This design was run with a modified .lib file in place of the original IHP SG13G2 PDK's. Gate delays, capacitances and power were changed (see the excerpt below), so these are not the results of the original IHP SG13G2. The PDK's .lef, .gds and wire RC files are unchanged.

==> src/rtl/jpeg_sof_gen.sv <==
// Baseline JPEG SOF0 segment generator: streams the 19-byte marker segment for a
// latched frame config over valid/ready and reports the MCU grid for that frame.
module jpeg_sof_gen (
  input  logic        clk,
  input  logic        rst,
  input  logic        start,
  input  logic [15:0] cfg_width,
  input  logic [15:0] cfg_height,
  input  logic        cfg_411,
  input  logic [1:0]  cfg_y_qt,
  input  logic [1:0]  cfg_cr_qt,
  input  logic [1:0]  cfg_cb_qt,
  output logic        out_valid,
  output logic [7:0]  out_data,
  output logic        out_last,
  input  logic        out_ready,
  output logic        busy,
  output logic        done,
  output logic        err,
  output logic [13:0] mcu_w,
  output logic [13:0] mcu_h
);

  localparam logic [4:0] LAST_IDX = 5'd18;

  typedef enum logic {S_IDLE, S_EMIT} state_e;

  typedef struct packed {
    logic [15:0] w;
    logic [15:0] h;
    logic        s411;
    logic [1:0]  y_qt;
    logic [1:0]  cr_qt;
    logic [1:0]  cb_qt;
  } cfg_t;

  state_e      state_q, state_d;
  cfg_t        cfg_in, cfg_q, cfg_d;
  logic [4:0]  idx_q, idx_d;
  logic        vld_q, vld_d;
  logic [7:0]  data_q, data_d;
  logic        last_q, last_d;
  logic        busy_q, busy_d;
  logic        done_q, done_d;
  logic        err_q, err_d;
  logic [13:0] mcuw_q, mcuw_d;
  logic [13:0] mcuh_q, mcuh_d;

  logic        dims_ok;
  logic        accept;
  logic        hs;
  logic [4:0]  idx_nxt;

  assign cfg_in  = '{w: cfg_width, h: cfg_height, s411: cfg_411,
                     y_qt: cfg_y_qt, cr_qt: cfg_cr_qt, cb_qt: cfg_cb_qt};
  assign dims_ok = (cfg_width != 16'd0) && (cfg_height != 16'd0);
  assign accept  = (state_q == S_IDLE) && start && dims_ok;
  assign hs      = vld_q && out_ready;
  assign idx_nxt = idx_q + 5'd1;

  // Component 2 carries the Cr table and component 3 the Cb table, matching
  // the decoder parser's field mapping so headers round-trip.
  function automatic logic [7:0] seg_byte(input logic [4:0] i, input cfg_t c);
    logic [7:0] b;
    case (i)
      5'd0:    b = 8'hFF;
      5'd1:    b = 8'hC0;
      5'd2:    b = 8'h00;
      5'd3:    b = 8'h11;
      5'd4:    b = 8'h08;
      5'd5:    b = c.h[15:8];
      5'd6:    b = c.h[7:0];
      5'd7:    b = c.w[15:8];
      5'd8:    b = c.w[7:0];
      5'd9:    b = 8'h03;
      5'd10:   b = 8'h01;
      5'd11:   b = c.s411 ? 8'h22 : 8'h11;
      5'd12:   b = {6'b0, c.y_qt};
      5'd13:   b = 8'h02;
      5'd14:   b = 8'h11;
      5'd15:   b = {6'b0, c.cr_qt};
      5'd16:   b = 8'h03;
      5'd17:   b = 8'h11;
      5'd18:   b = {6'b0, c.cb_qt};
      default: b = 8'h00;
    endcase
    return b;
  endfunction

  // Ceiling division by the MCU edge (16 for 2x2 luma sampling, 8 otherwise).
  function automatic logic [13:0] mcu_dim(input logic [15:0] v, input logic s411);
    logic [13:0] r;
    if (s411) r = {2'b0, v[15:4]} + {13'b0, |v[3:0]};
    else      r = {1'b0, v[15:3]} + {13'b0, |v[2:0]};
    return r;
  endfunction

  always_ff @(posedge clk or posedge rst) begin
    if (rst) state_q <= S_IDLE;
    else     state_q <= state_d;
  end

  always_comb begin
    state_d = state_q;
    case (state_q)
      S_IDLE:  if (accept) state_d = S_EMIT;
      S_EMIT:  if (hs && last_q) state_d = S_IDLE;
      default: state_d = S_IDLE;
    endcase
  end

  always_comb begin
    cfg_d  = cfg_q;
    idx_d  = idx_q;
    vld_d  = vld_q;
    data_d = data_q;
    last_d = last_q;
    busy_d = busy_q;
    mcuw_d = mcuw_q;
    mcuh_d = mcuh_q;
    done_d = 1'b0;
    err_d  = 1'b0;
    case (state_q)
      S_IDLE: begin
        if (start) begin
          if (dims_ok) begin
            cfg_d  = cfg_in;
            idx_d  = 5'd0;
            vld_d  = 1'b1;
            busy_d = 1'b1;
            data_d = seg_byte(5'd0, cfg_in);
            last_d = 1'b0;
            mcuw_d = mcu_dim(cfg_width, cfg_411);
            mcuh_d = mcu_dim(cfg_height, cfg_411);
          end else begin
            err_d = 1'b1;
          end
        end
      end
      S_EMIT: begin
        if (hs) begin
          if (last_q) begin
            idx_d  = 5'd0;
            vld_d  = 1'b0;
            busy_d = 1'b0;
            data_d = 8'h00;
            last_d = 1'b0;
            done_d = 1'b1;
          end else begin
            idx_d  = idx_nxt;
            data_d = seg_byte(idx_nxt, cfg_q);
            last_d = (idx_nxt == LAST_IDX);
          end
        end
      end
      default: ;
    endcase
  end

  always_ff @(posedge clk or posedge rst) begin
    if (rst) begin
      cfg_q  <= '0;
      idx_q  <= 5'd0;
      vld_q  <= 1'b0;
      data_q <= 8'h00;
      last_q <= 1'b0;
      busy_q <= 1'b0;
      done_q <= 1'b0;
      err_q  <= 1'b0;
      mcuw_q <= 14'd0;
      mcuh_q <= 14'd0;
    end else begin
      cfg_q  <= cfg_d;
      idx_q  <= idx_d;
      vld_q  <= vld_d;
      data_q <= data_d;
      last_q <= last_d;
      busy_q <= busy_d;
      done_q <= done_d;
      err_q  <= err_d;
      mcuw_q <= mcuw_d;
      mcuh_q <= mcuh_d;
    end
  end

  assign out_valid = vld_q;
  assign out_data  = data_q;
  assign out_last  = last_q;
  assign busy      = busy_q;
  assign done      = done_q;
  assign err       = err_q;
  assign mcu_w     = mcuw_q;
  assign mcu_h     = mcuh_q;

endmodule

==> config.mk <==
export PLATFORM = ihp-sg13g2
export DESIGN_NAME = jpeg_sof_gen
export DESIGN_NICKNAME = d
export VERILOG_FILES = /design/src/rtl/jpeg_sof_gen.sv
export SDC_FILE = /design/constraint.sdc
export NUM_CORES = 1
export LEC_CHECK = 0
export ABC_AREA = 1
export ABC_CLOCK_PERIOD_IN_PS = 3150
export CELL_PAD_IN_SITES_DETAIL_PLACEMENT = 1
export CELL_PAD_IN_SITES_GLOBAL_PLACEMENT = 2
export CORE_MARGIN = 25
export CORE_UTILIZATION = 43
export DETAILED_ROUTE_END_ITERATION = 8
export DONT_BUFFER_PORTS = 1
export LIB_FILES = /design/modified/sg13g2_stdcell_typ_1p20V_25C.lib
export PLACE_DENSITY = 0.91
export SLEW_MARGIN = 20
export SYNTH_ARGS = -nofsm -noshare
export SYNTH_HDL_FRONTEND = slang
export SYNTH_SLANG_ARGS = --single-unit
==> constraint.sdc <==
create_clock -name clk -period 3.15 [get_ports clk]
set_clock_uncertainty 0.05 [all_clocks]
set_input_delay 0.1575 -clock clk [delete_from_list [all_inputs] [get_ports clk]]
set_output_delay 0.1575 -clock clk [all_outputs]
set_load 0.02 [all_outputs]
==> ihp-sg13g2_excerpts/config.mk <==
# Excerpt of ihp-sg13g2/config.mk
# The design's config.mk overrides what is set with ?=.
export DONT_USE_CELLS += \
sg13g2_lgcp_1 \
sg13g2_sighold \
sg13g2_slgcp_1 \
sg13g2_dfrbp_2
export IO_PLACER_V ?= Metal2
export IO_PLACER_H ?= Metal3
export CORE_MARGIN ?= 17.5
export PLACE_DENSITY ?= 0.65
export MIN_ROUTING_LAYER    ?= Metal2
export MAX_ROUTING_LAYER    ?= Metal5
==> ihp-sg13g2_excerpts/tech.lef <==
# Excerpt of ihp-sg13g2/lef/sg13g2_tech.lef
LAYER Metal2
  TYPE ROUTING ;
  DIRECTION VERTICAL ;
  PITCH 0.48 ;
  WIDTH 0.20 ;
END Metal2
LAYER Metal3
  TYPE ROUTING ;
  DIRECTION HORIZONTAL ;
  PITCH 0.42 ;
  WIDTH 0.20 ;
END Metal3
LAYER Metal4
  TYPE ROUTING ;
  DIRECTION VERTICAL ;
  PITCH 0.48 ;
  WIDTH 0.20 ;
END Metal4
LAYER Metal5
  TYPE ROUTING ;
  DIRECTION HORIZONTAL ;
  PITCH 0.42 ;
  WIDTH 0.20 ;
END Metal5
# Excerpt of ihp-sg13g2/lef/sg13g2_stdcell.lef
SITE CoreSite
  CLASS CORE ;
  SIZE 0.48 BY 3.78 ;
END CoreSite
==> ihp-sg13g2_excerpts/setRC.tcl <==
# Excerpt of ihp-sg13g2/setRC.tcl
# kohm/um and pF/um, for estimates until the routed wires are extracted.
set_layer_rc -layer Metal2 -resistance 2.53519E-03 -capacitance 1.69121E-04
set_layer_rc -layer Metal3 -resistance 1.54329E-03 -capacitance 1.82832E-04
set_layer_rc -layer Metal4 -resistance 6.31424E-04 -capacitance 1.66454E-04
set_layer_rc -layer Metal5 -resistance 6.84051E-04 -capacitance 8.57431E-05
set_wire_rc -signal -resistance 2.07259E-03 -capacitance 1.73072E-04
set_wire_rc -clock -resistance 2.48603E-03 -capacitance 1.44812E-04
==> ihp-sg13g2_excerpts/modified/cells.lib <==
/* modified .lib (not the original values) */
/* Excerpt of the modified library that the flow read. It holds, for a selection of cell families,
   the type with the most total area after synthesis of the first run. It also covers part of the
   worst setup path after synthesis of the first run. Some of that path's arcs have their delay
   table, with only the index points near the path's slews and loads. Of an arc's conditions, only
   those that set its delay on the path are kept. Further tables are examples, with their first few
   index points only. Everything else is left out. */
/* /design/modified/sg13g2_stdcell_typ_1p20V_25C.lib (modified) */
library (sg13g2_stdcell_typ_1p20V_25C) {
  delay_model : table_lookup;
  capacitive_load_unit (1,pf);
  leakage_power_unit : "1pW";
  time_unit : "1ns";
  voltage_unit : "1V";
  nom_voltage : 1.2;
  power_lut_template (POWER_7x7ds1) {
    variable_1 : input_transition_time;
    variable_2 : total_output_net_capacitance;
  }
  lu_table_template (TIMING_DELAY_7x7ds1) {
    variable_1 : input_net_transition;
    variable_2 : total_output_net_capacitance;
  }
  power_lut_template (passive_POWER_7x1ds1) {
    variable_1 : input_transition_time;
  }
  cell (sg13g2_a21oi_1) {
    area : 9.072;
    cell_leakage_power : 97.3055;
    pin (Y) {
      direction : "output";
      function : "!((A1*A2)+B1)";
      timing () {
        related_pin : "A1";
        timing_sense : negative_unate;
        timing_type : combinational;
        cell_rise (TIMING_DELAY_7x7ds1) {
          index_1 ("0.0186, 0.0966, 0.174");
          index_2 ("0.001, 0.0234");
          values ( \
            "0.0295534, 0.112583", \
            "0.0457681, 0.133032", \
            "0.0546441, 0.150225" \
          );
        }
      }
      internal_power () {
        related_pin : "B1";
        rise_power (POWER_7x7ds1) {
          index_1 ("0.0186, 0.0966, 0.174");
          index_2 ("0.001, 0.0234, 0.039");
          values ( \
            "0.00335127, 0.00401991, 0.00395823", \
            "0.00326244, 0.00364802, 0.00371979", \
            "0.00349256, 0.00353362, 0.00362254" \
          );
        }
      }
    }
    pin (A1) {
      direction : "input";
      capacitance : 0.00355643;
    }
    pin (A2) {
      direction : "input";
      capacitance : 0.0035984;
    }
    pin (B1) {
      direction : "input";
      capacitance : 0.00339638;
    }
  }
  cell (sg13g2_and3_1) {
    area : 12.7008;
    cell_leakage_power : 137.862;
    pin (X) {
      direction : "output";
      function : "(A*B*C)";
      timing () {
        related_pin : "A";
        timing_sense : positive_unate;
        timing_type : combinational;
        cell_rise (TIMING_DELAY_7x7ds1) {
          index_1 ("0.0186, 0.0966");
          index_2 ("0.001, 0.0234");
          values ( \
            "0.0872034, 0.160543", \
            "0.118049, 0.191883" \
          );
        }
      }
    }
    pin (A) {
      direction : "input";
      capacitance : 0.00202858;
    }
    pin (B) {
      direction : "input";
      capacitance : 0.00201153;
    }
    pin (C) {
      direction : "input";
      capacitance : 0.00201798;
    }
  }
  cell (sg13g2_buf_4) {
    area : 14.5152;
    cell_leakage_power : 468.922;
    pin (X) {
      direction : "output";
      function : "A";
    }
    pin (A) {
      direction : "input";
      capacitance : 0.00429449;
    }
  }
  cell (sg13g2_buf_8) {
    area : 23.5872;
    pin (X) {
      direction : "output";
      function : "A";
      timing () {
        related_pin : "A";
        timing_sense : positive_unate;
        timing_type : combinational;
        cell_rise (TIMING_DELAY_7x7ds1) {
          index_1 ("0.0186, 0.0966");
          index_2 ("0.001, 0.1872");
          values ( \
            "0.0424615, 0.0978204", \
            "0.0711957, 0.127448" \
          );
        }
      }
    }
    pin (A) {
      direction : "input";
      capacitance : 0.0099363;
    }
  }
  cell (sg13g2_dfrbpq_1) {
    area : 48.9888;
    cell_leakage_power : 709.617;
    pin (Q) {
      direction : "output";
      function : "IQ";
      timing () {
        related_pin : "CLK";
        timing_sense : non_unate;
        timing_type : rising_edge;
        cell_rise (TIMING_DELAY_7x7ds1) {
          index_1 ("0.0186, 0.0966, 0.174");
          index_2 ("0.001, 0.0234");
          values ( \
            "0.123486, 0.175029", \
            "0.153168, 0.205165", \
            "0.173446, 0.225348" \
          );
        }
      }
    }
    pin (CLK) {
      direction : "input";
      capacitance : 0.00271429;
      internal_power () {
        rise_power (passive_POWER_7x1ds1) {
          index_1 ("0.0186, 0.0966, 0.174");
          values ( \
            "0.0186691, 0.0180162, 0.0180609" \
          );
        }
      }
    }
    pin (D) {
      direction : "input";
      capacitance : 0.00139123;
    }
    pin (RESET_B) {
      direction : "input";
      capacitance : 0.00498493;
    }
    ff (IQ,IQN) {
      clear : "RESET_B'";
      clocked_on : "CLK";
      next_state : "D";
    }
  }
  cell (sg13g2_inv_1) {
    area : 5.4432;
    cell_leakage_power : 58.593;
    pin (Y) {
      direction : "output";
      function : "!(A)";
      timing () {
        related_pin : "A";
        timing_sense : negative_unate;
        timing_type : combinational;
        cell_rise (TIMING_DELAY_7x7ds1) {
          index_1 ("0.0186, 0.0966");
          index_2 ("0.001, 0.0234");
          values ( \
            "0.01748, 0.0721624", \
            "0.0338584, 0.108272" \
          );
        }
      }
    }
    pin (A) {
      direction : "input";
      capacitance : 0.00312552;
    }
  }
  cell (sg13g2_mux2_1) {
    area : 18.144;
    cell_leakage_power : 440.947;
    pin (X) {
      direction : "output";
      function : "(!S*A0)+(S*A1)";
    }
    pin (A0) {
      direction : "input";
      capacitance : 0.00241908;
    }
    pin (A1) {
      direction : "input";
      capacitance : 0.00250961;
    }
    pin (S) {
      direction : "input";
      capacitance : 0.00439377;
    }
  }
  cell (sg13g2_mux2_2) {
    area : 19.9584;
    pin (X) {
      direction : "output";
      function : "(!S*A0)+(S*A1)";
      timing () {
        related_pin : "S";
        timing_sense : negative_unate;
        timing_type : combinational;
        when : "(A0 * !A1)";
        cell_fall (TIMING_DELAY_7x7ds1) {
          index_1 ("0.0186, 0.0966");
          index_2 ("0.001, 0.0468, 0.078");
          values ( \
            "0.156761, 0.233783, 0.271058", \
            "0.189451, 0.26672, 0.303803" \
          );
        }
      }
    }
    pin (A0) {
      direction : "input";
      capacitance : 0.00241171;
    }
    pin (A1) {
      direction : "input";
      capacitance : 0.00250148;
    }
    pin (S) {
      direction : "input";
      capacitance : 0.0043867;
    }
  }
  cell (sg13g2_nand2_1) {
    area : 7.2576;
    cell_leakage_power : 102.369;
    pin (Y) {
      direction : "output";
      function : "!(A*B)";
    }
    pin (A) {
      direction : "input";
      capacitance : 0.00314566;
    }
    pin (B) {
      direction : "input";
      capacitance : 0.00324615;
    }
  }
  cell (sg13g2_nand2_2) {
    area : 10.8864;
    pin (Y) {
      direction : "output";
      function : "!(A*B)";
      timing () {
        related_pin : "A";
        timing_sense : negative_unate;
        timing_type : combinational;
        cell_rise (TIMING_DELAY_7x7ds1) {
          index_1 ("0.0186, 0.0966, 0.174");
          index_2 ("0.001, 0.0468");
          values ( \
            "0.0181959, 0.0771569", \
            "0.034685, 0.115123", \
            "0.0426522, 0.145037" \
          );
        }
      }
    }
    pin (A) {
      direction : "input";
      capacitance : 0.00609487;
    }
    pin (B) {
      direction : "input";
      capacitance : 0.00622731;
    }
  }
  cell (sg13g2_nor2_1) {
    area : 7.2576;
    cell_leakage_power : 111.117;
    pin (Y) {
      direction : "output";
      function : "!(A+B)";
      timing () {
        related_pin : "B";
        timing_sense : negative_unate;
        timing_type : combinational;
        cell_rise (TIMING_DELAY_7x7ds1) {
          index_1 ("0.0186, 0.0966");
          index_2 ("0.001, 0.0234, 0.039");
          values ( \
            "0.028355, 0.134307, 0.206382", \
            "0.0466546, 0.16255, 0.234705" \
          );
        }
      }
      internal_power () {
        related_pin : "B";
        rise_power (POWER_7x7ds1) {
          index_1 ("0.0186, 0.0966");
          index_2 ("0.001, 0.0234");
          values ( \
            "0.00298437, 0.00354257", \
            "0.00287292, 0.00320416" \
          );
        }
      }
    }
    pin (A) {
      direction : "input";
      capacitance : 0.00328393;
    }
    pin (B) {
      direction : "input";
      capacitance : 0.00315258;
    }
  }
  cell (sg13g2_nor2_2) {
    area : 10.8864;
    pin (Y) {
      direction : "output";
      function : "!(A+B)";
      timing () {
        related_pin : "B";
        timing_sense : negative_unate;
        timing_type : combinational;
        cell_fall (TIMING_DELAY_7x7ds1) {
          index_1 ("0.0186, 0.0966, 0.174");
          index_2 ("0.001, 0.0234");
          values ( \
            "0.0158057, 0.0380883", \
            "0.0309066, 0.0696398", \
            "0.0388654, 0.0902912" \
          );
        }
      }
    }
    pin (A) {
      direction : "input";
      capacitance : 0.00626759;
    }
    pin (B) {
      direction : "input";
      capacitance : 0.00605267;
    }
  }
  cell (sg13g2_nor4_1) {
    area : 10.8864;
    pin (Y) {
      direction : "output";
      function : "!(A+B+C+D)";
      timing () {
        related_pin : "A";
        timing_sense : negative_unate;
        timing_type : combinational;
        cell_rise (TIMING_DELAY_7x7ds1) {
          index_1 ("0.0186, 0.0966");
          index_2 ("0.001, 0.0234");
          values ( \
            "0.092696, 0.306082", \
            "0.112929, 0.326938" \
          );
        }
      }
    }
    pin (A) {
      direction : "input";
      capacitance : 0.00322569;
    }
    pin (B) {
      direction : "input";
      capacitance : 0.00324324;
    }
    pin (C) {
      direction : "input";
      capacitance : 0.00321012;
    }
    pin (D) {
      direction : "input";
      capacitance : 0.0030592;
    }
  }
  cell (sg13g2_o21ai_1) {
    area : 9.072;
    cell_leakage_power : 124.107;
    pin (Y) {
      direction : "output";
      function : "!((A1+A2)*B1)";
      timing () {
        related_pin : "A1";
        timing_sense : negative_unate;
        timing_type : combinational;
        cell_rise (TIMING_DELAY_7x7ds1) {
          index_1 ("0.0186, 0.0966");
          index_2 ("0.001, 0.0234, 0.039");
          values ( \
            "0.0534732, 0.178902, 0.264787", \
            "0.0762786, 0.204826, 0.290938" \
          );
        }
      }
    }
    pin (A1) {
      direction : "input";
      capacitance : 0.00296696;
    }
    pin (A2) {
      direction : "input";
      capacitance : 0.00293973;
    }
    pin (B1) {
      direction : "input";
      capacitance : 0.00282447;
    }
  }
  cell (sg13g2_or3_2) {
    area : 14.5152;
    cell_leakage_power : 241.947;
    pin (X) {
      direction : "output";
      function : "(A+B+C)";
      timing () {
        related_pin : "A";
        timing_sense : positive_unate;
        timing_type : combinational;
        cell_rise (TIMING_DELAY_7x7ds1) {
          index_1 ("0.0186, 0.0966");
          index_2 ("0.001, 0.0468, 0.078");
          values ( \
            "0.0439365, 0.0873943, 0.113311", \
            "0.0697645, 0.113639, 0.139481" \
          );
        }
      }
    }
    pin (A) {
      direction : "input";
      capacitance : 0.00258569;
    }
    pin (B) {
      direction : "input";
      capacitance : 0.00252154;
    }
    pin (C) {
      direction : "input";
      capacitance : 0.00239671;
    }
  }
  cell (sg13g2_xnor2_1) {
    area : 14.5152;
    cell_leakage_power : 262.935;
    pin (Y) {
      direction : "output";
      function : "!(A^B)";
      timing () {
        related_pin : "A";
        timing_sense : non_unate;
        timing_type : combinational;
        cell_rise (TIMING_DELAY_7x7ds1) {
          index_1 ("0.0186, 0.0966");
          index_2 ("0.001, 0.0234, 0.039");
          values ( \
            "0.0342695, 0.117441, 0.174099", \
            "0.0516208, 0.137707, 0.194594" \
          );
        }
      }
    }
    pin (A) {
      direction : "input";
      capacitance : 0.00522826;
    }
    pin (B) {
      direction : "input";
      capacitance : 0.00473213;
    }
  }
}
Results with the modified .lib:
== Use of the excerpt's cells after synthesis of the first run ==
{| class="wikitable"
|+ Instances and area
! library cell !! number !! total area (um2)
|-
| dfrbpq_1 || 85 || 4164.0
|-
| a21oi_1 || 109 || 988.8
|-
| nor2_1 || 79 || 573.4
|-
| inv_1 || 81 || 440.9
|-
| xnor2_1 || 22 || 319.3
|-
| nand2_1 || 39 || 283.0
|-
| buf_4 || 13 || 188.7
|-
| mux2_1 || 10 || 181.4
|-
| buf_8 || 6 || 141.5
|-
| nor2_2 || 11 || 119.8
|-
| o21ai_1 || 12 || 108.9
|-
| nor4_1 || 8 || 87.1
|-
| nand2_2 || 5 || 54.4
|-
| mux2_2 || 1 || 20.0
|-
| or3_2 || 1 || 14.5
|-
| and3_1 || 1 || 12.7
|-
| other types (20) || 130 || 1365.2
|-
| all cells || 613 || 9063.7
|}

== Worst setup path after synthesis of the first run, arc by arc ==
OpenSTA, ideal clock, no wires.

* Path kind: input to register
* Arrival at the input port: 0.1575 ns

{| class="wikitable"
|+ Arcs
! library cell !! timing arc !! edges !! input slew (ns) !! load capacitance (pF) !! cell delay (ns) !! arrival at the output (ns)
|-
| buf_4 || A to X || fall to fall || 0.0000 || 0.0254 || 0.0535 || 0.2110
|-
| nor4_1 || A to Y || fall to rise || 0.0255 || 0.0034 || 0.1173 || 0.3283
|-
| nand3_1 || B to Y || rise to fall || 0.0958 || 0.0031 || 0.0822 || 0.4105
|-
| nor2_1 || B to Y || fall to rise || 0.0560 || 0.0062 || 0.0629 || 0.4734
|-
| nor2_2 || B to Y || rise to fall || 0.0605 || 0.0158 || 0.0444 || 0.5178
|-
| nand2_2 || A to Y || fall to rise || 0.0345 || 0.0101 || 0.0342 || 0.5520
|-
| buf_8 || A to X || rise to rise || 0.0347 || 0.0338 || 0.0582 || 0.6101
|-
| buf_8 || A to X || rise to rise || 0.0235 || 0.0443 || 0.0572 || 0.6673
|-
| mux2_2 || S to X || rise to fall || 0.0270 || 0.0014 || 0.1610 || 0.8282
|}

* Arrival time: 0.8282 ns
* Required time: 3.0031 ns
* Setup slack: 2.1749 ns

Results with the modified .lib:
==> flow_metrics.env, run 1 <==
export IMPL_first_iter_violations=213
export IMPL_vias_per_cell=6.51
export IMPL_path_cells="dlygate4sd3_1 > inv_1 > nand2_1 > nor2_1 > nand3_1 > nor2_1 > nor2_2 > nand2_2 > buf_1 > buf_1 > buf_1 > buf_1 > a21oi_1 > a22oi_1"
export IMPL_io_pins=84
export IMPL_final_cell_mix="a21oi_1 (109), dfrbpq_1 (85), inv_1 (81)"
export IMPL_routed_wl_metal4_um=205
export IMPL_path_max_fanout=8
export IMPL_worstMarginPinSlew_ps=335
export IMPL_status="finished with violations"
export IMPL_start_util=0.437
export IMPL_min_from="cfg_width[6]"
export IMPL_worst_path_most_repeated_cell="buf_1"
export IMPL_htreeDepth=4
export IMPL_rsz0062_at_grt="no"
export IMPL_wl_per_cell_um=32.6
export IMPL_hold_depth=2
export IMPL_layout_commonest_cell="a21oi_1"
export IMPL_grt_pass1_wl_mm=34.6
export IMPL_routabilityCongestion=0.509
export IMPL_ant_nets=0
export IMPL_final_hold_viol_count=0
export IMPL_cts_buffers_inserted=17
export IMPL_r2r_slack_ps=1830
export IMPL_syn_cell_area_um2=9060
export IMPL_rows=38
export IMPL_drc_errors=0
export IMPL_maxSlewHeadroom=0.867
export IMPL_route_metal3_wl_mm=10.4
export IMPL_drv_cap=0
export IMPL_synthesis_instances=613
export IMPL_syn_to_final_growth_pct=14.9
export IMPL_finalMaxSlewViolations=0
export IMPL_cts_num_sinks=85
export IMPL_cts_setup_buffers=0
export IMPL_setup_viol=0
export IMPL_fmax_mhz=660
export IMPL_clk_pin_slew_worst_paths_ps=20
export IMPL_rr_worst_depth=11
export IMPL_synth_ff_type="dfrbpq_1"
export IMPL_metal2_length_mm=12.0
export IMPL_root_buffer="buf_8"
export IMPL_syn_num_nets=656
export IMPL_crit_slowest_cell="dlygate4sd3_1"
export IMPL_worst_setup_path_start_kind="input pin"
export IMPL_dr_pass1_iters=4
export IMPL_endpoint_kind="register"
export IMPL_path_buf_inv=6
export IMPL_ys_seq_area_frac=0.459
export IMPL_worstHoldPathType="input pin to register"
export IMPL_ys_seq_elements=85
export IMPL_core_um2=20800
export IMPL_syn_area_per_cell_um2=14.8
export IMPL_cp_top_family="buffers and inverters"
export IMPL_min_period_ps=1520
export IMPL_drive_above_1_share=0.0910
export IMPL_violations="fanout limit"
export IMPL_r2r_end="out_data[6]"
export IMPL_final_cells=692
export IMPL_cts_buffer_depth=2
export IMPL_dp_cells=627
export IMPL_leakage_nw=598
export IMPL_fin_nets=726
export IMPL_path_class="input pin to register"
export IMPL_finalCritPeriodShare=0.481
export IMPL_grt_overflow=0
export IMPL_die_w_um=195
export IMPL_p_total_mw=6.06
export IMPL_synth_warnings=1
export IMPL_first_global_vias=4822
export IMPL_dieArea_um2=38100
export IMPL_drv_fanout=1
export IMPL_clock_latency_ps=230
export IMPL_detailed_place_hpwl_mm=17.2
export IMPL_slowest_delay_ps=290
export IMPL_ys_types=36
export IMPL_nWellTaps=0
export IMPL_diodes=0
export IMPL_vias=4508
export IMPL_reg2reg_from="state_q"
export IMPL_io_buffers=0
export IMPL_antenna_found_initial=0
export IMPL_powerDensity_nw_per_um2=581
export IMPL_crit_arrival_ps=1600
export IMPL_tns_ps=0
export IMPL_routed_wl_mm=22.6
export IMPL_die_h_um=195
export IMPL_holdPathEnd="cfg_q[29]"
export IMPL_track_usage=0.0789
export IMPL_ir_drop_v=0.00695
export IMPL_grt_max_degree=17
export IMPL_cts_tree="done"
export IMPL_cp_required_ps=3230
## layout make-up
type / instances / area, µm²
clock buffer: 28 / 849
fill: 1430 / 10300
inverter: 88 / 499
multi-input combinational: 411 / 4000
sequential: 85 / 4160
timing repair buffer: 80 / 907
## flip-flops by register name, summed over array words and instances (netlist names)
signal / flops
cfg_q: 39
mcu_h: 14
mcu_w: 14
out_data: 8
idx_q: 5
busy: 1
done: 1
err: 1
out_last: 1
state_q: 1
## repair_timing
item / in CTS / in global routing
gates resized for setup: 0 / 0
hold buffers: 30 / 6
endpoints found under the hold margin: 40 / 6
## per-stage QoR
step                setup slack [ps]  utilization  hold slack (ps)  cell area (µm²)
global route                    1490        0.502            0.866            10400
finish                          1630        0.502             8.07            10400
global placement                1730        0.432              172             8970
CTS                             1650        0.497            0.138            10300
floorplan                       1590            -              156             9060
detailed placement              1660        0.432              179             8970
## cell families (layout without fill, tap and decap cells)
group,count (synthesis),in the layout,share of synthesized area
muxes,11,11,0.0222
DFF,85,85,0.459
buffers and inverters,117,196,0.0999
and+or+nand+nor,216,216,0.209
xor gates and xnor gates,23,23,0.0368
AOI/OAI and AO/OA,161,161,0.173
## cell usage after synthesis (all sizes together) (2+ instances only)
library cell | instances | area share
a21oi | 111 | 0.11
nor2 | 90 | 0.076
inv | 88 | 0.055
dfrbpq | 85 | 0.46
nand2 | 44 | 0.037
buf | 29 | 0.045
a22oi | 27 | 0.032
xnor2 | 22 | 0.035
nand3 | 21 | 0.021
nor2b | 19 | 0.019
nor3 | 17 | 0.020
o21ai | 12 | 0.012
mux2 | 11 | 0.022
nor4 | 11 | 0.017
nand4 | 8 | 0.0096
a21o | 6 | 0.0084
a221oi | 5 | 0.0080
or3 | 2 | 0.0030
## layer usage
metal | track usage | part of all wire | up-vias
Metal1 | - | - | 2267
Metal2 | 0.193 | 0.53 | 2192
Metal3 | 0.130 | 0.46 | 49
Metal4 | 0 | 0.0091 | 0
Metal5 | 0 | 0 | -
## worst max path at each step
stage | slack, ps | from | end | cells past startpoint
6_report | 1630 | cfg_height[6] | mcu_h[5] | 14
5_1_grt | 1490 | cfg_height[6] | mcu_h[6] | 15
4_1_cts | 1650 | cfg_height[6] | mcu_h[6] | 15
3_5_place_dp | 1660 | cfg_width[5] | mcu_h[6] | 12
3_3_place_gp | 1730 | cfg_width[5] | mcu_h[6] | 12
2_1_floorplan | 1590 | rst | busy | 1
## where the power goes
group	internal, mW	switching (mW)
clock	0.831	0.377
combinational	0.485	0.466
sequential	3.54	0.358
total	4.85	1.20
No activity file was read; power rests on OpenSTA's default activity.
==> run 2, diff against run 1 <==
--- a/config.mk
+++ b/config.mk
@@ -5,16 +5,16 @@
 export SDC_FILE = /design/constraint.sdc
 export NUM_CORES = 1
 export LEC_CHECK = 0
-export ABC_AREA = 1
-export ABC_CLOCK_PERIOD_IN_PS = 3150
+export ABC_AREA = 0
+export ABC_CLOCK_PERIOD_IN_PS = 1400
 export CELL_PAD_IN_SITES_DETAIL_PLACEMENT = 1
 export CELL_PAD_IN_SITES_GLOBAL_PLACEMENT = 2
 export CORE_MARGIN = 25
-export CORE_UTILIZATION = 43
+export CORE_UTILIZATION = 42
 export DETAILED_ROUTE_END_ITERATION = 8
 export DONT_BUFFER_PORTS = 1
 export LIB_FILES = /design/modified/sg13g2_stdcell_typ_1p20V_25C.lib
-export PLACE_DENSITY = 0.91
+export PLACE_DENSITY = 0.88
 export SLEW_MARGIN = 20
 export SYNTH_ARGS = -nofsm -noshare
 export SYNTH_HDL_FRONTEND = slang
==> constraint.sdc (replaced) <==
create_clock -name clk -period 1.4 [get_ports clk]
set_clock_uncertainty 0.05 [all_clocks]
set_input_delay 0.07 -clock clk [delete_from_list [all_inputs] [get_ports clk]]
set_output_delay 0.07 -clock clk [all_outputs]
set_load 0.02 [all_outputs]
Results with the modified .lib:
==> run 2 against run 1 <==
The flow still finishes with violations (fanout limit); final area increased by 7.0%; non-clock buffer count increased by 21; hold slack about the same; global-route usage increased by 0.72 points; area after synthesis increased by 6.4%; critical endpoint is now mcu_w[10].
==> flow_metrics.env, run 2 <==
export IMPL_status="finished with violations"
export IMPL_violations="fanout limit"
export IMPL_nWellTaps=0
export IMPL_synth_warnings=1
export IMPL_io_buffers=0
export IMPL_drc_errors=0
export IMPL_reg2reg_from="state_q"
export IMPL_routabilityCongestion=0.488
export IMPL_worstMarginPinSlew_ps=345
export IMPL_ir_drop_v=0.00815
export IMPL_synth_compound_area_frac=0.167
export IMPL_grt_max_degree=51
export IMPL_die_w_um=202
export IMPL_final_util=0.501
export IMPL_metal2_length_mm=13.2
export IMPL_clock_latency_ps=240
export IMPL_cts_tree="done"
export IMPL_maxSlewHeadroom=0.862
export IMPL_hold_depth=3
export IMPL_cts_num_sinks=85
export IMPL_first_iter_violations=345
export IMPL_diodes=0
export IMPL_final_hold_viol_count=0
export IMPL_whs_ps=8.36
export IMPL_drv_cap=0
export IMPL_synth_comb_area_leader="simple AND/OR/NAND/NOR gates"
export IMPL_fmax_mhz=801
export IMPL_dr_pass1_iters=5
export IMPL_r2r_end="mcu_w[10]"
export IMPL_root_buffer="buf_8"
export IMPL_finalMaxSlewViolations=0
export IMPL_vias=4976
export IMPL_synthMuxAreaShare=0.102
export IMPL_core_um2=22200
export IMPL_synthSimpleGateAreaFrac=0.221
export IMPL_final_cell_mix="dfrbpq_1 (85), o21ai_1 (55), mux2_1 (54)"
export IMPL_min_period_ps=1250
export IMPL_setup_viol=0
export IMPL_finalCritPeriodShare=0.891
export IMPL_dieArea_um2=40600
export IMPL_syn_cell_area_um2=9650
export IMPL_routed_wl_mm=26.0
export IMPL_routed_wl_metal4_mm=1.18
export IMPL_start_util=0.434
export IMPL_synth_top_cell_by_area="dfrbpq_1"
export IMPL_ant_nets=0
export IMPL_first_global_vias=5132
export IMPL_detailed_place_hpwl_mm=17.9
export IMPL_synthXorXnorAreaFrac=0.00602
export IMPL_syn_to_final_growth_pct=15.5
export IMPL_holdPathEnd="mcu_h[5]"
export IMPL_syn_num_nets=652
export IMPL_antenna_found_initial=0
export IMPL_worstHoldPathType="input pin to register"
export IMPL_ys_types=32
export IMPL_top_layer="Metal5"
export IMPL_drive_above_1_share=0.0607
export IMPL_fin_nets=709
export IMPL_fillers=1469
export IMPL_drv_fanout=1
export IMPL_die_h_um=202
export IMPL_min_from="cfg_411"
export IMPL_grt_pass1_wl_mm=38.8
export IMPL_crit_arrival_ps=1310
export IMPL_ys_seq_elements=85
export IMPL_synthMostInstantiatedCell="dfrbpq_1"
export IMPL_powerDensity_nw_per_um2=1310
export IMPL_synthesis_instances=609
export IMPL_endpoint_kind="register"
export IMPL_cp_required_ps=1460
export IMPL_largest_register_ffs=39
export IMPL_path_class="input pin to register"
export IMPL_rows=39
export IMPL_synth_top_area_frac=0.432
export IMPL_track_usage=0.0861
export IMPL_vias_per_cell=7.37
export IMPL_worst_setup_path_start_kind="input pin"
export IMPL_wl_per_cell_um=38.5
export IMPL_clk_pin_slew_worst_paths_ps=20
export IMPL_ys_seq_area_frac=0.432
export IMPL_synth_common_cells="dfrbpq_1 (85), o21ai_1 (55), mux2_1 (54)"
export IMPL_r2r_slack_ps=280
export IMPL_layout_commonest_cell="dfrbpq_1"
export IMPL_syn_area_per_cell_um2=15.8
export IMPL_p_total_mw=14.6
export IMPL_path_max_fanout=7
export IMPL_htreeDepth=4
export IMPL_cts_buffers_inserted=17
export IMPL_cts_buffer_depth=2
export IMPL_route_metal3_wl_mm=11.6
export IMPL_yosys_top_cells_area="dfrbpq_1 (43%), mux2_1 (10%), o21ai_1 (5.2%)"
export IMPL_tns_ps=0
export IMPL_synth_ff_type="dfrbpq_1"
export IMPL_rr_worst_depth=7
export IMPL_rsz0062_at_grt="no"
export IMPL_io_pins=84
export IMPL_grt_overflow=0
export IMPL_leakage_nw=660
export IMPL_cts_resized=0
export IMPL_top_register="cfg_q"
## run 2: changes by cell type after synthesis, moves of 12 or more
cell      before  now
nor2_1        79   26
o21ai_1       12   55
mux2_1        10   54
a21oi_1      109   38
inv_1         81   26
a21o_1         6   20
nand2b_1       1   22
and2_1         1   26
a221oi_1       5   22
buf_1          8   40
buf_2          2   14
xnor2_1       22    2
## run 2: how the worst max path moves through the flow
stage                   start          end  slack (ps)  cells after the start
6_report       cfg_height[12]    mcu_w[10]         150                      9
5_1_grt         cfg_width[11]    mcu_w[10]          90                      8
4_1_cts        cfg_height[11]     mcu_h[9]          20                      8
3_5_place_dp     cfg_width[3]    mcu_h[11]         100                      6
3_3_place_gp     cfg_width[3]     mcu_h[7]         200                      7
2_1_floorplan    cfg_width[3]  out_data[3]         450                      9
## run 2: area by class of cell
class	instances	area, µm²	share of cell area
clock buffers	28	849	0.0762
inverters	26	143	0.0129
multi-input cells	435	4780	0.429
flip-flops and latches	85	4160	0.374
repair buffers	101	1200	0.108
## run 2: per-layer routing
| layer | GRT usage | vias up |
|---|---|---|
| Metal1 | - | 2377 |
| Metal2 | 0.214 | 2414 |
| Metal3 | 0.136 | 183 |
| Metal4 | 0.00365 | 2 |
| Metal5 | 0 | - |
## run 2: power by group
group	internal, mW	switching [mW]	total (mW)
combinational	1.76	1.10	2.86
sequential	8.18	0.827	9.01
clock	1.87	0.862	2.73
total	11.8	2.79	14.6
## run 2: kinds of logic after synthesis
kind of cell    Yosys count
xor+xnor                  4
flops                    85
buf+inv                  89
simple gates            224
compound gates          153
mux                      54
## run 2: timing repair
| action | 4_1_cts | 5_1_grt |
|---|---|---|
| hold buffers | 49 | 0 |
| setup buffers | 0 | 5 |
| setup endpoints to repair | 0 | 1 |
| endpoints found under the hold margin | 70 | 0 |
## run 2: critical path, cell delays in order
cell,delay (ps)
dlygate4sd3_1,350
or4_1,130
nor4_1,170
a221oi_1,120
buf_2,100
buf_1,90
buf_1,120
nand2b_1,110
o21ai_1,60
## run 2: per-stage QoR
stage	instance area (µm²)	worst slack (ps)	cells
finish	11100	152	675
global route	11100	85.0	675
CTS	11100	24.8	670
detailed placement	9450	101	593
global placement	9450	204	593
floorplan	9650	452	609
==> run 3, diff against run 2 <==
--- a/config.mk
+++ b/config.mk
@@ -14,7 +14,7 @@
 export DETAILED_ROUTE_END_ITERATION = 8
 export DONT_BUFFER_PORTS = 1
 export LIB_FILES = /design/modified/sg13g2_stdcell_typ_1p20V_25C.lib
-export PLACE_DENSITY = 0.88
+export PLACE_DENSITY_LB_ADDON = 0.1
 export SLEW_MARGIN = 20
 export SYNTH_ARGS = -nofsm -noshare
 export SYNTH_HDL_FRONTEND = slang
Results with the modified .lib:
==> run 3 against run 2 <==
The flow finishes with violations (hold timing, fanout limit); via count fell by 2.1%; routed wire length is 1.1% higher; count of clock-buffer cells in the layout is the same; hold slack lost 26 ps; sequential power is essentially flat; final area rose by 0.96%; critical path type unchanged; largest cell class unchanged; largest power group unchanged.
==> flow_metrics.env, run 3 (synthesis gave the netlist of run 2 again) <==
export IMPL_ir_drop_v=0.0131
export IMPL_detailed_place_hpwl_mm=18.2
export IMPL_vias_per_cell=7.15
export IMPL_die_w_um=202
export IMPL_path_max_fanout=7
export IMPL_clk_pin_slew_worst_paths_ps=20
export IMPL_violations="hold timing, fanout limit"
export IMPL_cts_num_sinks=85
export IMPL_start_util=0.434
export IMPL_dp_cells=597
export IMPL_dieArea_um2=40600
export IMPL_fin_nets=715
export IMPL_finalMaxSlewViolations=0
export IMPL_drv_fanout=1
export IMPL_setup_viol=0
export IMPL_first_iter_violations=262
export IMPL_ant_nets=0
export IMPL_cts_buffer_depth=2
export IMPL_crit_arrival_ps=1420
export IMPL_first_global_vias=5150
export IMPL_drive_above_1_share=0.0646
export IMPL_diodes=0
export IMPL_fillers=1464
export IMPL_grt_overflow=0
export IMPL_final_hold_viol_count=4
export IMPL_seq_area_um2=4160
export IMPL_io_pins=84
export IMPL_drv_cap=0
export IMPL_routabilityCongestion=0.486
export IMPL_rows=39
export IMPL_powerDensity_nw_per_um2=1300
export IMPL_clock_latency_ps=240
export IMPL_route_metal3_wl_mm=12.2
export IMPL_root_buffer="buf_8"
export IMPL_worst_setup_path_start_kind="input pin"
export IMPL_fmax_mhz=754
export IMPL_rsz0062_at_grt="no"
export IMPL_track_usage=0.0875
export IMPL_final_util=0.506
export IMPL_vias=4871
export IMPL_routed_wl_metal4_um=860
export IMPL_top_register="cfg_q"
export IMPL_antenna_found_initial=0
export IMPL_cp_required_ps=1490
export IMPL_leakage_nw=657
export IMPL_status="finished with violations"
export IMPL_cts_buffers_inserted=17
export IMPL_hold_depth=3
export IMPL_die_h_um=202
export IMPL_endpoint_kind="register"
export IMPL_rr_worst_depth=7
export IMPL_grt_pass1_wl_mm=39.4
export IMPL_metal2_length_mm=13.3
export IMPL_multi_input_area_um2=4800
export IMPL_final_cell_mix="dfrbpq_1 (85), o21ai_1 (55), mux2_1 (54)"
export IMPL_maxSlewHeadroom=0.866
export IMPL_wl_per_cell_um=38.6
export IMPL_worstMarginPinSlew_ps=336
export IMPL_io_buffers=0
export IMPL_final_cells=681
export IMPL_tns_ps=0
export IMPL_core_um2=22200
export IMPL_dr_pass1_iters=5
export IMPL_finalCritPeriodShare=0.947
export IMPL_routed_wl_mm=26.3
export IMPL_drc_errors=0
export IMPL_largest_register_ffs=39
export IMPL_cts_tree="done"
export IMPL_grt_max_degree=51
export IMPL_path_class="input pin to register"
export IMPL_syn_to_final_growth_pct=16.6
export IMPL_nWellTaps=0
export IMPL_layout_commonest_cell="dfrbpq_1"
export IMPL_whs_ps=-17.5
export IMPL_worstHoldPathType="input pin to register"
export IMPL_min_period_ps=1330
export IMPL_htreeDepth=4
## run 3: cell count changes in the layout (fill, tap and decap cells not counted), sizes merged
cell | previous run | this run
dlygate4sd3 | 49 | 52
buf | 80 | 83
## run 3: worst paths after layout
check,slack (ps),endpoint,from
worst max-delay path,70,mcu_w[6],cfg_height[4]
worst min-delay path,-20,mcu_h[8],cfg_411
worst max register to register,70,mcu_w[6],state_q
worst min register to register,190,state_q,state_q
max in group asynchronous,590,mcu_w[2],rst
min in group asynchronous,250,busy,rst
## run 3: cell type report
class / count / area share
clock buffers: 28 / 0.0755
inverters: 26 / 0.0127
multi-input cells: 435 / 0.427
flip-flops and latches: 85 / 0.370
repair buffers: 107 / 0.115
## run 3: per-stage QoR
step	setup slack, ps	power (mW)	hold WS, ps	area (µm²)
final	74.4	14.6	-17.5	11200
after global routing	6.96	15.1	4.67	11200
after CTS	13.4	14.7	0.340	11200
after detailed placement	206	11.7	114	9500
after global placement	246	11.7	114	9500
after floorplan	452	11.1	114	9650
## run 3: timing repair
action,4_1_cts,5_1_grt
hold buffers,51,1
gates resized for setup,0,2
setup endpoints to repair,0,3
setup buffers,0,2
hold endpoints to repair,67,1
## run 3: power breakdown
part	switching, mW	internal [mW]	total (mW)
sequential	0.812	8.18	8.99
combinational	1.05	1.80	2.85
clock	0.870	1.87	2.74
## run 3: per-layer routing
metal	part of all wire	GRT usage
Metal5	0	0
Metal4	0.033	0.000995
Metal2	0.50	0.209
Metal3	0.46	0.146
## run 3: critical path: stages
cell	delay (ps)
dlygate4sd3_1	350
nor4_2	70
a221oi_1	150
buf_2	150
buf_1	150
o21ai_1	80
o21ai_1	90
dlygate4sd3_1	300
